`config.mk`:
```
export PLATFORM = ihp-sg13g2
export DESIGN_NAME = controlador_lavagem_flat
export DESIGN_NICKNAME = d
export VERILOG_FILES = /design/src/rtl/controlador_lavagem_if.sv /design/src/rtl/controlador_lavagem.sv /design/src/flat_wrapper.sv
export SDC_FILE = /design/constraint.sdc
export NUM_CORES = 1
export LEC_CHECK = 0
export BUFFER_PORTS_ARGS = -buffer_cell sg13g2_buf_2
export CAP_MARGIN = 20
export CORE_ASPECT_RATIO = 0.9
export CORE_UTILIZATION = 35
export CTS_CLUSTER_SIZE = 8
export DETAILED_ROUTE_END_ITERATION = 12
export GPL_ROUTABILITY_DRIVEN = 0
export REMOVE_ABC_BUFFERS = 1
export SYNTH_ARGS = -nofsm -noshare
export SYNTH_HDL_FRONTEND = slang
export SYNTH_SLANG_ARGS = --single-unit
```
`constraint.sdc`:
```
create_clock -name clock -period 4.05 [get_ports clock]
set_clock_uncertainty 0.2 [all_clocks]
set_input_delay 0.81 -clock clock [delete_from_list [all_inputs] [get_ports clock]]
set_output_delay 0.81 -clock clock [all_outputs]
set_load 0.1 [all_outputs]
```
`src/rtl/controlador_lavagem_if.sv`:
```
// Signal bundle between the wash sequencer and its environment (sensors,
// actuators and the spin module handshake).
interface controlador_lavagem_if;
  logic       start;
  logic       porta_aberta;
  logic       nivel_cheio;
  logic       nivel_vazio;
  logic       centrifugacao_ativa;
  logic       valvula_entrada;
  logic       motor_lavar;
  logic       bomba_saida;
  logic       start_centrifugacao;
  logic [2:0] fase;
  logic       concluido;
  logic       erro;

  // Environment side: drives sensors and start, observes actuators
  modport master (
    output start, porta_aberta, nivel_cheio, nivel_vazio, centrifugacao_ativa,
    input  valvula_entrada, motor_lavar, bomba_saida, start_centrifugacao, fase, concluido, erro
  );

  // Sequencer side
  modport slave (
    input  start, porta_aberta, nivel_cheio, nivel_vazio, centrifugacao_ativa,
    output valvula_entrada, motor_lavar, bomba_saida, start_centrifugacao, fase, concluido, erro
  );
endinterface

```
`src/rtl/controlador_lavagem.sv`:
```
// Wash-cycle sequencer: fill -> wash -> drain, NUM_ENXAGUES x (fill -> rinse -> drain),
// then spin. Handles door-open pause/resume, fill/drain/spin timeouts and a sticky error.
module controlador_lavagem #(
  parameter int unsigned TEMPO_LAVAGEM   = 20,
  parameter int unsigned TEMPO_ENXAGUE   = 10,
  parameter int unsigned NUM_ENXAGUES    = 2,
  parameter int unsigned TIMEOUT_NIVEL   = 50,
  parameter int unsigned TIMEOUT_CENTRIF = 15
) (
  input logic                   clock,
  input logic                   reset_n,
  controlador_lavagem_if.slave  bus
);

  typedef enum logic [2:0] {
    Ocioso      = 3'd0,
    Encher      = 3'd1,
    Lavar       = 3'd2,
    Enxaguar    = 3'd3,
    Esvaziar    = 3'd4,
    Centrifugar = 3'd5,
    Pausa       = 3'd6,
    Erro        = 3'd7
  } estado_t;

  // Last timer value of each phase (timer counts from 0 on entry)
  localparam logic [15:0] LimLavagem = 16'(TEMPO_LAVAGEM - 1);
  localparam logic [15:0] LimEnxague = 16'(TEMPO_ENXAGUE - 1);
  localparam logic [15:0] LimNivel   = 16'(TIMEOUT_NIVEL - 1);
  localparam logic [15:0] LimCentrif = 16'(TIMEOUT_CENTRIF - 1);
  localparam logic [2:0]  NumEnx     = 3'(NUM_ENXAGUES);

  estado_t     estado, estado_prox;
  estado_t     salvo, salvo_prox;
  logic [15:0] timer, timer_prox;
  logic [2:0]  enxagues, enxagues_prox;
  logic        visto, visto_prox;
  logic        start_ant;
  logic        start_edge;
  logic        concluido_prox;
  logic        pausar;

  assign start_edge = bus.start & ~start_ant;
  // Door only pauses an active washing phase
  assign pausar = bus.porta_aberta &&
                  (estado inside {Encher, Lavar, Enxaguar, Esvaziar, Centrifugar});

  // Next-state, saved-state, rinse counter, spin flag and phase timer
  always_comb begin
    estado_prox    = estado;
    salvo_prox     = salvo;
    enxagues_prox  = enxagues;
    visto_prox     = visto;
    concluido_prox = 1'b0;

    unique case (estado)
      Ocioso: begin
        if (start_edge && !bus.porta_aberta) begin
          estado_prox   = Encher;
          enxagues_prox = '0;
        end
      end
      Encher: begin
        if (timer >= LimNivel) begin
          estado_prox = Erro;
        end else if (bus.nivel_cheio) begin
          estado_prox = (enxagues == '0) ? Lavar : Enxaguar;
        end
      end
      Lavar: begin
        if (timer >= LimLavagem) estado_prox = Esvaziar;
      end
      Enxaguar: begin
        if (timer >= LimEnxague) estado_prox = Esvaziar;
      end
      Esvaziar: begin
        if (timer >= LimNivel) begin
          estado_prox = Erro;
        end else if (bus.nivel_vazio) begin
          if (enxagues < NumEnx) begin
            enxagues_prox = enxagues + 3'd1;
            estado_prox   = Encher;
          end else begin
            estado_prox = Centrifugar;
            visto_prox  = 1'b0;
          end
        end
      end
      Centrifugar: begin
        if (timer >= LimCentrif) begin
          estado_prox = Erro;
        end else if (visto && !bus.centrifugacao_ativa) begin
          estado_prox    = Ocioso;
          concluido_prox = 1'b1;
        end else if (bus.centrifugacao_ativa) begin
          visto_prox = 1'b1;
        end
      end
      Pausa: begin
        if (start_edge && !bus.porta_aberta) begin
          estado_prox = salvo;
          // Spin module restarted from scratch, so the burst must be seen again
          if (salvo == Centrifugar) visto_prox = 1'b0;
        end
      end
      Erro: estado_prox = Erro;
    endcase

    // Door has top priority over every timeout/completion decision above
    if (pausar) begin
      estado_prox    = Pausa;
      salvo_prox     = estado;
      enxagues_prox  = enxagues;
      visto_prox     = visto;
      concluido_prox = 1'b0;
    end

    // Pausing still counts the cycle just spent, so resumed phases keep their total length
    if (estado == Ocioso || estado == Erro) begin
      timer_prox = '0;
    end else if (estado == Pausa) begin
      timer_prox = (estado_prox == Centrifugar) ? '0 : timer;
    end else if (estado_prox == estado || estado_prox == Pausa) begin
      timer_prox = timer + 16'd1;
    end else begin
      timer_prox = '0;
    end
  end

  // State registers and Moore outputs registered from the next state
  always_ff @(posedge clock or negedge reset_n) begin
    if (!reset_n) begin
      estado                  <= Ocioso;
      salvo                   <= Ocioso;
      timer                   <= '0;
      enxagues                <= '0;
      visto                   <= 1'b0;
      start_ant               <= 1'b0;
      bus.fase                <= 3'd0;
      bus.valvula_entrada     <= 1'b0;
      bus.motor_lavar         <= 1'b0;
      bus.bomba_saida         <= 1'b0;
      bus.start_centrifugacao <= 1'b0;
      bus.concluido           <= 1'b0;
      bus.erro                <= 1'b0;
    end else begin
      estado                  <= estado_prox;
      salvo                   <= salvo_prox;
      timer                   <= timer_prox;
      enxagues                <= enxagues_prox;
      visto                   <= visto_prox;
      start_ant               <= bus.start;
      bus.fase                <= estado_prox;
      bus.valvula_entrada     <= (estado_prox == Encher);
      bus.motor_lavar         <= (estado_prox == Lavar) || (estado_prox == Enxaguar);
      bus.bomba_saida         <= (estado_prox == Esvaziar);
      bus.start_centrifugacao <= (estado_prox == Centrifugar);
      bus.concluido           <= concluido_prox;
      bus.erro                <= (estado_prox == Erro);
    end
  end

endmodule

```
`src/flat_wrapper.sv`:
```
// flat-port wrapper written by rule: the top's interface ports become plain ports
module controlador_lavagem_flat 
#(
  parameter int unsigned TEMPO_LAVAGEM   = 20,
  parameter int unsigned TEMPO_ENXAGUE   = 10,
  parameter int unsigned NUM_ENXAGUES    = 2,
  parameter int unsigned TIMEOUT_NIVEL   = 50,
  parameter int unsigned TIMEOUT_CENTRIF = 15
)
  (clock, reset_n, bus_start, bus_porta_aberta, bus_nivel_cheio, bus_nivel_vazio, bus_centrifugacao_ativa, bus_valvula_entrada, bus_motor_lavar, bus_bomba_saida, bus_start_centrifugacao, bus_fase, bus_concluido, bus_erro);
  controlador_lavagem_if bus_i ();
  input logic clock;
  input logic reset_n;
  input wire logic [$bits(bus_i.start)-1:0] bus_start;
  input wire logic [$bits(bus_i.porta_aberta)-1:0] bus_porta_aberta;
  input wire logic [$bits(bus_i.nivel_cheio)-1:0] bus_nivel_cheio;
  input wire logic [$bits(bus_i.nivel_vazio)-1:0] bus_nivel_vazio;
  input wire logic [$bits(bus_i.centrifugacao_ativa)-1:0] bus_centrifugacao_ativa;
  output wire logic [$bits(bus_i.valvula_entrada)-1:0] bus_valvula_entrada;
  output wire logic [$bits(bus_i.motor_lavar)-1:0] bus_motor_lavar;
  output wire logic [$bits(bus_i.bomba_saida)-1:0] bus_bomba_saida;
  output wire logic [$bits(bus_i.start_centrifugacao)-1:0] bus_start_centrifugacao;
  output wire logic [$bits(bus_i.fase)-1:0] bus_fase;
  output wire logic [$bits(bus_i.concluido)-1:0] bus_concluido;
  output wire logic [$bits(bus_i.erro)-1:0] bus_erro;
  assign bus_i.start = bus_start;
  assign bus_i.porta_aberta = bus_porta_aberta;
  assign bus_i.nivel_cheio = bus_nivel_cheio;
  assign bus_i.nivel_vazio = bus_nivel_vazio;
  assign bus_i.centrifugacao_ativa = bus_centrifugacao_ativa;
  assign bus_valvula_entrada = bus_i.valvula_entrada;
  assign bus_motor_lavar = bus_i.motor_lavar;
  assign bus_bomba_saida = bus_i.bomba_saida;
  assign bus_start_centrifugacao = bus_i.start_centrifugacao;
  assign bus_fase = bus_i.fase;
  assign bus_concluido = bus_i.concluido;
  assign bus_erro = bus_i.erro;
  controlador_lavagem #(.TEMPO_LAVAGEM(TEMPO_LAVAGEM), .TEMPO_ENXAGUE(TEMPO_ENXAGUE), .NUM_ENXAGUES(NUM_ENXAGUES), .TIMEOUT_NIVEL(TIMEOUT_NIVEL), .TIMEOUT_CENTRIF(TIMEOUT_CENTRIF)) u_core (.clock(clock), .reset_n(reset_n), .bus(bus_i));
endmodule
```
Word-level counts from Yosys, hierarchy flattened
Index checks and enable logic that the tools add are counted.
{"block": "word_totals", "out_inout_bits": 9, "word_cells": 100, "ram_bits": 0, "memories": 0, "inputBits": 7, "register_bits": 33, "rom_bits": 0, "latchBits": 0}
{"block": "op_classes", "reduce_logical": 15, "mul": 0, "n_eq_ne": 27, "addsub": 2, "n_div": 0, "n_mux": 36, "magnitude_cmp": 5, "bitwise": 3, "shifts": 0}
{"cell": "2-to-1 mux 16 bit", "n": 4}
{"cell": "2-to-1 mux 3 bit", "n": 16}
{"cell": "greater-or-equal comparator 16 x 4 -> 1 bit (second input constant)", "n": 2}
{"cell": "equality test 3 bit (second input constant)", "n": 9}
{"cell": "one-hot mux 3 bit (8 select lines)", "n": 1}
{"cell": "adder 16 x 1 -> 16 bit (second input constant)", "n": 1}
{"cell": "greater-or-equal comparator 16 x 5 -> 1 bit (second input constant)", "n": 1}
{"cell": "greater-or-equal comparator 16 x 6 -> 1 bit (second input constant)", "n": 1}
{"cell": "inequality test 2 bit (second input constant)", "n": 7}
{"cell": "2-to-1 mux 1 bit", "n": 13}
{"cell": "equality test 3 x 2 -> 1 bit (second input constant)", "n": 4}
{"cell": "AND reduction 10 bit", "n": 1}
{"cell": "equality test 3 x 1 -> 1 bit (second input constant)", "n": 2}
{"cell": "logical NOT 3 bit", "n": 2}
{"cell": "inequality test 2 x 1 -> 1 bit (second input constant)", "n": 3}
{"cell": "one-hot mux 3 bit (2 select lines)", "n": 1}
{"cell": "AND reduction 6 bit", "n": 1}
{"cell": "nonzero test 5 bit", "n": 1}
{"cell": "adder 3 x 1 -> 3 bit (second input constant)", "n": 1}
{"cell": "equality test 3 bit", "n": 1}
{"cell": "logical AND 1 bit", "n": 3}
{"cell": "logical OR 1 bit", "n": 3}
{"cell": "< comparator 3 x 2 -> 1 bit (second input constant)", "n": 1}
{"cell": "inequality test 3 x 2 -> 1 bit (second input constant)", "n": 1}
{"cell": "6 further kinds", "n": 8}

Logic depth before layout (Yosys ltp)
Gate-level depths: netlist of the first run.
{"block": "logic_depth", "depth_word": 11, "ltp_mapped": 14, "mapped_depth_nobuf": 10}

Least setup slack after synthesis of the first run
Ideal clock, no wire load.
{"block": "synth_path", "path_kind": "in2reg", "from": "input port bus_start", "to": "register u_core.timer[5]", "cell_stages": 12, "required_ns": 3.733, "setup_slack_ns": 1.681, "n_path_buf": 3, "setup_ns": 0.117, "arrival_time_ns": 2.052, "path_cell_list": "nor2b_1 -> and2_1 -> a221oi_1 -> a221oi_1 -> and3_1 -> buf_2 -> nand4_1 -> a21o_1 -> buf_4 -> buf_8 -> a22oi_1 -> a21o_1"}
{"block": "synth_between", "elab_chain_cells": 10, "word_cells_on_any_way": 14, "cone_classes": "4 x eq/ne; 7 x mux; 1 x bitwise; 2 x reduce/logical"}
{"item": "from (decl)", "line": "flat_wrapper.sv:14", "source": "input wire logic [$bits(bus_i.start)-1:0] bus_start;"}
{"item": "bitwise AND 1 bit *", "line": "controlador_lavagem.sv:43", "source": "assign start_edge = bus.start & ~start_ant;"}
{"item": "logical AND 1 bit *", "line": "controlador_lavagem.sv:58, controlador_lavagem.sv:100"}
{"item": "2-to-1 mux 3 bit (on tied branches)", "line": "controlador_lavagem.sv:100, controlador_lavagem.sv:58"}
{"item": "one-hot mux 3 bit (8 select lines) *", "line": "controlador_lavagem.sv:56", "source": "unique case (estado)"}
{"item": "2-to-1 mux 3 bit *", "line": "controlador_lavagem.sv:110", "source": "if (pausar) begin"}
{"item": "equality test 3 bit", "line": "controlador_lavagem.sv:123", "source": "end else if (estado_prox == estado || estado_prox == Pausa) begin"}
{"item": "logical OR 1 bit", "line": "controlador_lavagem.sv:123"}
{"item": "2-to-1 mux 16 bit", "line": "controlador_lavagem.sv:123"}
{"item": "2-to-1 mux 16 bit", "line": "controlador_lavagem.sv:121", "source": "end else if (estado == Pausa) begin"}
{"item": "2-to-1 mux 16 bit", "line": "controlador_lavagem.sv:119", "source": "if (estado == Ocioso || estado == Erro) begin"}
{"item": "to (signal assigned)", "line": "controlador_lavagem.sv:149", "source": "timer <= timer_prox;"}
{"item": "to (decl)", "line": "controlador_lavagem.sv:35", "source": "logic [15:0] timer, timer_prox;"}
Mark *: on every way between the ends. The rest lies on a longest branch, timed or not.
A chain may end at the register's enable or synchronous reset.

Final worst setup path of the first run
{"block": "layout_path", "from": "input port bus_start", "to": "register u_core.timer[9]"}
The elaborated chain is that of the path after synthesis.

==> results of run 1 <==
## registers in the layout (all words and copies together) (netlist names), 3 cells and up
name and flops:
u_core.bus.fase 3, u_core.enxagues 3, u_core.salvo 3, u_core.timer 16
## cells by family (layout without fill, tap and decap cells)
| family | count (synthesis) | after routing | synth area share [%] |
|---|---|---|---|
| AND/OR/NAND/NOR | 122 | 122 | 30.3 |
| AO/OA/AOI/OAI | 70 | 70 | 19.9 |
| flip-flops | 33 | 33 | 42.4 |
| buffers and inverters | 28 | 62 | 7.38 |
## layout by cell type, fill, tap and decap left out, types with 6 or more instances in the layout
cell type        instances
sg13g2_a21o_1           21
sg13g2_a21oi_1          16
sg13g2_a22oi_1          15
sg13g2_and2_1            7
sg13g2_and3_1            6
sg13g2_buf_1            18
sg13g2_buf_2            15
sg13g2_buf_4             9
sg13g2_dfrbpq_1         33
sg13g2_inv_1            19
sg13g2_nand2_1          27
sg13g2_nand2b_1         11
sg13g2_nand3_1          10
sg13g2_nand4_1           6
sg13g2_nor2_1           18
sg13g2_nor3_1            6
sg13g2_nor4_1            6
sg13g2_o21ai_1          14
sg13g2_or2_1             9
## metal layers
metal   GRT usage (%)  vias to the layer above
Metal5              0                        -
Metal4              0                        0
Metal3           8.55                       32
Metal2           11.7                      891
Metal1              -                      993
## stage by stage
step | total power, uW | util (%) | hold WS (ns) | cells | cell area, sq um
floorplan | 440 | - | 0.0613 | 238 | 3610
global placement | 448 | 37.4 | 0.0806 | 271 | 3870
detailed placement | 448 | 37.4 | 0.0811 | 271 | 3870
CTS | 619 | 39.1 | 0.0923 | 287 | 4040
global route | 634 | 39.1 | 0.111 | 287 | 4040
finish | 614 | 39.1 | 0.0878 | 287 | 4040
## how the worst max path moves through the flow
stage / startpoint / to / depth (start not counted)
after floorplan: bus_start / u_core.timer[10] / 9
after global placement: bus_start / u_core.timer[15] / 12
after detailed placement: bus_start / u_core.timer[11] / 12
after CTS: bus_start / u_core.timer[11] / 12
after global routing: bus_start / u_core.timer[15] / 12
final: bus_start / u_core.timer[9] / 12
## cells in the mapped netlist, types with 6 or more instances
library cell,number,area [sq um]
sg13g2_nand4_1,6,65.3
sg13g2_nand3_1,10,90.7
sg13g2_nand2b_1,11,99.8
sg13g2_nor4_1,6,65.3
sg13g2_and3_1,6,76.2
sg13g2_or2_1,9,81.6
sg13g2_o21ai_1,14,127
sg13g2_a22oi_1,15,163
sg13g2_inv_1,12,65.3
sg13g2_and2_1,7,63.5
sg13g2_nor3_1,6,54.4
sg13g2_nor2_1,18,131
sg13g2_a21o_1,21,267
sg13g2_nand2_1,27,196
sg13g2_a21oi_1,16,145
sg13g2_dfrbpq_1,33,1620
## where the power goes
group	total [uW]	switching [uW]	internal (uW)
Sequential	433	0.0717	432
Clock	172	84.8	86.5
Combinational	10.1	6.92	3.14
Total	614	91.8	522
## layout make-up
class | instances | share of cell area (%)
clock inverters | 7 | 0.943
repair buffers | 33 | 6.60
multi-input cells | 192 | 47.4
clock buffers | 9 | 3.23
inverters | 13 | 1.80
flip-flops and latches | 33 | 40.0
## critical path: stages
cell	delay [ns]
sg13g2_buf_2	0.05
sg13g2_nor2b_1	0.13
sg13g2_nand3_1	0.12
sg13g2_a221oi_1	0.17
sg13g2_nand3_1	0.17
sg13g2_or3_1	0.25
sg13g2_and3_1	0.11
sg13g2_o21ai_1	0.20
sg13g2_buf_1	0.22
sg13g2_buf_1	0.20
sg13g2_a22oi_1	0.10
sg13g2_a21o_1	0.12
==> results_tabular.tex, run 1 <==
\begin{tabular}{lr}
\hline
Metric & Value \\
\hline
\multicolumn{2}{l}{\textbf{Global route}} \\
Wire length of the first global-routing pass & 11100 um \\
Vias in the first global route & $\sim$1900 \\
Largest net degree at the start of global routing & 9 \\
Overall global routing resource usage & between 4 and 5\% \\
Overflow after GRT & 0 \\
Antenna violations before repair & 0 \\
\multicolumn{2}{l}{\textbf{Worst setup path}} \\
Reg2reg start & u\_core.timer[12] \\
Crit end category & register \\
Worst endpoint required time & 3.96 ns \\
Data arrival time at the worst-slack endpoint & 2.66 ns \\
FF-to-FF setup slack & 1.45 ns \\
Length in cells of the worst reg-to-reg path & 11 \\
Start-to-end type of the worst setup path & in2reg \\
Critical path launch point type & input port \\
Critical path fanouts, max & 8 \\
Reg2reg end & u\_core.timer[9] \\
\multicolumn{2}{l}{\textbf{Timing}} \\
Minimum setup slack in the final design & 1.30 ns \\
Number of slew-limit violations in the final report & 0 \\
Unrepaired setup endpoints after global routing & false \\
Shortest clock period the worst path allows after layout & 2.75 ns \\
Final TNS setup & 0 ns \\
Final setup violating endpoints & 0 \\
Fmax achieved & 364 MHz \\
Transition time of the tightest slew-check pin & around 0.28 ns \\
Final hold violations & 0 \\
Slew Limit Headroom & about nine tenths \\
Final Cycle Share & a little under 70\% \\
Max-fanout violation count & 0 \\
\multicolumn{2}{l}{\textbf{Drt}} \\
Top sig layer & Metal4 \\
Post-route Metal2 wirelength & 3460 um \\
Detail Route Antenna Nets & 0 \\
Routed wire length per instance & 23.6 um \\
First drt pass iteration count & 4 \\
Vias per cell & 6.68 \\
Via total after detailed routing & 1916 \\
Wire length on Metal3 & 3180 um \\
DR DRC count & 0 \\
Number of design-rule violations left by the first detailed-router iteration & 129 \\
Wire length on Metal4 & $\sim$130 um \\
Routed WL & between 6000 and 7000 um \\
\multicolumn{2}{l}{\textbf{Hold path}} \\
Critical hold path startpoint & u\_core.salvo[2] \\
Worst hold path cell count & 2 \\
Path category of the worst min-delay check & reg2reg \\
Endpoint of the worst hold path & u\_core.salvo[2] \\
\multicolumn{2}{l}{\textbf{CTS}} \\
Number of CTS-inserted buffers & 9 \\
Number of hold-repair buffers added at the cts stage & 0 \\
CTS HTree Levels & 3 \\
TritonCTS clock tree & built \\
Clock buffer depth & 2 \\
Post-CTS setup-driven buffer insertion count & 0 \\
Root Buffer & sg13g2\_buf\_4 \\
\# resized after CTS & 0 \\
Sinks on the clock net & 33 \\
Clock latency at the later pin of the worst-skew pair & 0.23 ns \\
Clock transition at the registers of the reported paths & around 0.04 ns \\
\multicolumn{2}{l}{\textbf{Finish}} \\
Filler instances & 663 \\
Final net count & 289 \\
Footprint of the multi-input gates & 0.00192 sq mm \\
Area taken by flip-flops and latches & about 0.0016 sq mm \\
Share of final-layout standard cells stronger than drive strength 1 & 11.1\% \\
Post-synthesis to final-layout area growth & 5.95\% \\
Diodes inserted & 0 \\
\multicolumn{2}{l}{\textbf{Synthesis}} \\
Synth Cell Area & between 0.003 and 0.004 sq mm \\
Most common flop cell mapped by yosys & sg13g2\_dfrbpq\_1 \\
Number of flip-flops and latches in the synthesized netlist & 33 \\
Register area share after synthesis & 42.4\% \\
Library cells used by synthesis & 32 \\
Number of standard cells after synthesis & 253 \\
Syn avg cell area & about 15 sq um \\
Yosys warning total & 1 \\
\multicolumn{2}{l}{\textbf{Pwr}} \\
Cell leakage power & around 0.4 uW \\
Pwr per Cell Area & 152 mW/mm\^{}2 \\
Maximum vdd drop & 801 uV \\
\multicolumn{2}{l}{\textbf{Floorplan}} \\
Die Area & about 0.019 sq mm \\
Floorplan die height & between 100 and 150 um \\
Core region area & approximately 0.010 sq mm \\
Boundary Pins & 16 \\
TAP cells & 0 \\
Std-Cell Rows & 25 \\
Die X & 145 um \\
Effective utilization at floorplan & a little under two fifths \\
\multicolumn{2}{l}{\textbf{Place}} \\
Port-buffer cells & 15 \\
Detailed-placement wirelength estimate & 5000 um \\
Worst-case setup slack after placement & 1.09 ns \\
\multicolumn{2}{l}{\textbf{Job}} \\
Max-cap violations & 0 \\
\multicolumn{2}{l}{\textbf{Status}} \\
Result of the run & completed \\
\hline
\end{tabular}
(Power assumes the default switching activity.)
==> run 2, diff against run 1 <==
==> constraint.sdc (replaced) <==
create_clock -name clock -period 2.8 [get_ports clock]
set_clock_uncertainty 0.2 [all_clocks]
set_input_delay 0.56 -clock clock [delete_from_list [all_inputs] [get_ports clock]]
set_output_delay 0.56 -clock clock [all_outputs]
set_load 0.1 [all_outputs]
==> run 2 against run 1 <==
  * Cell area is 0.18% higher
  * Flip-flop and latch count stayed put
  * Largest cell class unchanged
  * Global-route usage hardly changed
  * Routed wire length is 0.71% higher
  * Count of clock-buffer cells in the layout stayed put
  * Die area stayed put
  * Critical path type is now reg2reg
  * Clock power is 43% higher
  * First-iteration DRC count is 23% lower
  * Register-to-register slack worse by 1.1 ns
  * Combinational power is 47% higher
==> results_tabular.tex, run 2 (synthesis gave the netlist of run 1 again) <==
\begin{tabular}{lr}
\hline
Metric & Value \\
\hline
\multicolumn{2}{l}{\textbf{CTS}} \\
Clock latency at the later pin of the worst-skew pair & 0.22 ns (was 0.23 ns) \\
Root Buffer & sg13g2\_buf\_4 (unchanged) \\
Post-CTS setup-driven buffer insertion count & 0 (unchanged) \\
TritonCTS clock tree & built (unchanged) \\
CTS HTree Levels & 3 (unchanged) \\
Clock buffer depth & 2 (unchanged) \\
Number of hold-repair buffers added at the cts stage & 0 (unchanged) \\
\# resized after CTS & 0 (unchanged) \\
Number of CTS-inserted buffers & 9 (unchanged) \\
Clock transition at the registers of the reported paths & 0.04 ns (about the same) \\
Sinks on the clock net & 33 (unchanged) \\
\multicolumn{2}{l}{\textbf{Pwr}} \\
Maximum vdd drop & 2020 uV (was 801 uV) \\
Cell leakage power & 0.406 uW (was 0.407 uW) \\
Pwr per Cell Area & 219 mW/mm\^{}2 (was 152 mW/mm\^{}2) \\
\multicolumn{2}{l}{\textbf{Drt}} \\
DR DRC count & 0 (unchanged) \\
Detail Route Antenna Nets & 0 (unchanged) \\
First drt pass iteration count & 4 (unchanged) \\
Number of design-rule violations left by the first detailed-router iteration & 99 (was 129) \\
Post-route Metal2 wirelength & 3420 um (was 3460 um) \\
Routed wire length per instance & 23.7 um (was 23.6 um) \\
Routed WL & 6820 um (was 6770 um) \\
Wire length on Metal4 & 141 um (was 129 um) \\
Via total after detailed routing & 1874 (was 1916) \\
Wire length on Metal3 & 3260 um (was 3180 um) \\
Vias per cell & 6.51 (was 6.68) \\
\multicolumn{2}{l}{\textbf{Worst setup path}} \\
Critical path launch point type & register (was input port) \\
Worst endpoint required time & 2.71 ns (was 3.96 ns) \\
FF-to-FF setup slack & 0.38 ns (was 1.45 ns) \\
Largest stage delay on the critical path & 0.29 ns (was 0.25 ns) \\
Data arrival time at the worst-slack endpoint & 2.33 ns (was 2.66 ns) \\
Reg2reg end & u\_core.timer[9] (unchanged) \\
Buffers and inverters on the worst path & 1 (was 3) \\
Crit path cell chain & nor4\_2 -> nand4\_1 -> a221oi\_1 -> nand3\_1 -> or3\_1 -> and3\_1 -> o21ai\_1 -> buf\_1 -> a22oi\_1 -> a21o\_1 (was buf\_2 -> nor2b\_1 -> nand3\_1 -> a221oi\_1 -> nand3\_1 -> or3\_1 -> and3\_1 -> o21ai\_1 -> buf\_1 -> buf\_1 -> a22oi\_1 -> a21o\_1) \\
Start-to-end type of the worst setup path & reg2reg (was in2reg) \\
Top delay family on crit path & simple AND/OR/NAND/NOR gates (unchanged) \\
Crit end category & register (unchanged) \\
Length in cells of the worst reg-to-reg path & 10 (was 11) \\
Reg2reg start & u\_core.timer[12] (unchanged) \\
Critical path fanouts, max & 8 (unchanged) \\
Cell with the largest stage delay on the worst path & sg13g2\_nand4\_1 (was sg13g2\_or3\_1) \\
\multicolumn{2}{l}{\textbf{Finish}} \\
Commonest non-fill, non-tap cell in the layout & sg13g2\_dfrbpq\_1 (unchanged) \\
Core utilization of the finished layout & 39.1\% (about the same) \\
Share of final-layout standard cells stronger than drive strength 1 & 11.1\% (about the same) \\
Top register by number of flip-flops & u\_core.timer (unchanged) \\
Post-synthesis to final-layout area growth & 6.14\% (was 5.95\%) \\
Final net count & 290 (was 289) \\
Commonest cells after routing, fill and taps aside & 33 x sg13g2\_dfrbpq\_1, 27 x sg13g2\_nand2\_1, 21 x sg13g2\_a21o\_1 (unchanged) \\
Diodes inserted & 0 (unchanged) \\
Cell area after layout & 0.00405 sq mm (was 0.00404 sq mm) \\
Flip-flop count of the largest register, all copies and words added & 16 (unchanged) \\
Post-layout instance count excluding filler cells & 288 (was 287) \\
\multicolumn{2}{l}{\textbf{Status}} \\
Result of the run & completed (unchanged) \\
\multicolumn{2}{l}{\textbf{Timing}} \\
Worst hold slack & 0.0923 ns (was 0.0878 ns) \\
Final hold violations & 0 (unchanged) \\
Final setup violating endpoints & 0 (unchanged) \\
Final Cycle Share & 86.4\% \\
Slew Limit Headroom & 87.8\% (was 89.0\%) \\
Final TNS setup & 0 ns (unchanged) \\
Unrepaired setup endpoints after global routing & false (unchanged) \\
Max-fanout violation count & 0 (unchanged) \\
Shortest clock period the worst path allows after layout & 2.42 ns \\
Number of slew-limit violations in the final report & 0 (unchanged) \\
Fmax achieved & 413 MHz \\
Transition time of the tightest slew-check pin & 0.306 ns (was 0.277 ns) \\
\multicolumn{2}{l}{\textbf{Floorplan}} \\
Std-Cell Rows & 25 (unchanged) \\
TAP cells & 0 (unchanged) \\
Effective utilization at floorplan & 36.9\% (unchanged) \\
Die X & 145 um (unchanged) \\
Core region area & 0.0103 sq mm (unchanged) \\
Boundary Pins & 16 (unchanged) \\
Die Area & 0.0194 sq mm (unchanged) \\
Floorplan die height & 134 um (unchanged) \\
\multicolumn{2}{l}{\textbf{Place}} \\
DP Area & 0.00388 sq mm (was 0.00387 sq mm) \\
Detailed-placement wirelength estimate & 5150 um (was 5000 um) \\
Port-buffer cells & 15 (unchanged) \\
\# placed instances & 272 (was 271) \\
\multicolumn{2}{l}{\textbf{Global route}} \\
Antenna violations before repair & 0 (unchanged) \\
Largest net degree at the start of global routing & 9 (unchanged) \\
Vias in the first global route & 1895 (was 1910) \\
Wire length of the first global-routing pass & 10900 um (was 11100 um) \\
Overflow after GRT & 0 (unchanged) \\
Overall global routing resource usage & 4.94\% (was 4.95\%) \\
\multicolumn{2}{l}{\textbf{Hold path}} \\
Critical hold path startpoint & u\_core.salvo[2] (unchanged) \\
Worst hold path cell count & 2 (unchanged) \\
Endpoint of the worst hold path & u\_core.salvo[2] (unchanged) \\
Path category of the worst min-delay check & reg2reg (unchanged) \\
\multicolumn{2}{l}{\textbf{Job}} \\
Max-cap violations & 0 (unchanged) \\
\hline
\end{tabular}
run 2: power breakdown:
part           total (uW)  switching [uW]  internal (uW)
clock network         246             121            125
logic                14.8            10.2           4.55
registers             626           0.107            626
run 2: metrics by stage:
stage | total power [uW] | worst slack [ns]
CTS | 893 | 0.400
global placement | 648 | 0.345
global route | 914 | 0.204
floorplan | 637 | 0.402
finish | 887 | 0.380
detailed placement | 648 | 0.299
run 2: cell type report:
class	count	area (sq um)
clock buffer	9	131
clock inverter	7	38.1
fill	666	6290
inverter	13	72.6
multi-input combinational	192	1920
sequential	33	1620
timing repair buffer	34	274
run 2: per-layer routing:
metal,GRT usage (%),up-vias,part of all wire [%]
Metal1,-,990,-
Metal2,11.1,853,50
Metal3,8.94,31,48
Metal4,0,0,2.1
Metal5,0,-,0
run 2: worst register-to-register path: stages, from the launching register on:
cell	delay [ns]
sg13g2_dfrbpq_1	0.22
sg13g2_nor4_2	0.19
sg13g2_nand4_1	0.29
sg13g2_a221oi_1	0.22
sg13g2_nand3_1	0.16
sg13g2_or3_1	0.25
sg13g2_and3_1	0.12
sg13g2_o21ai_1	0.20
sg13g2_buf_1	0.22
sg13g2_a22oi_1	0.12
sg13g2_a21o_1	0.12
run 2: how the worst max path moves through the flow:
stage | startpoint | end | depth (start not counted)
floorplan | u_core.bus.fase[2] | u_core.timer[10] | 9
CTS | u_core.timer[12] | u_core.timer[9] | 10
finish | u_core.timer[12] | u_core.timer[9] | 10
global placement | bus_start | u_core.timer[13] | 11
detailed placement | bus_start | u_core.timer[9] | 11
global route | u_core.timer[11] | u_core.timer[9] | 10
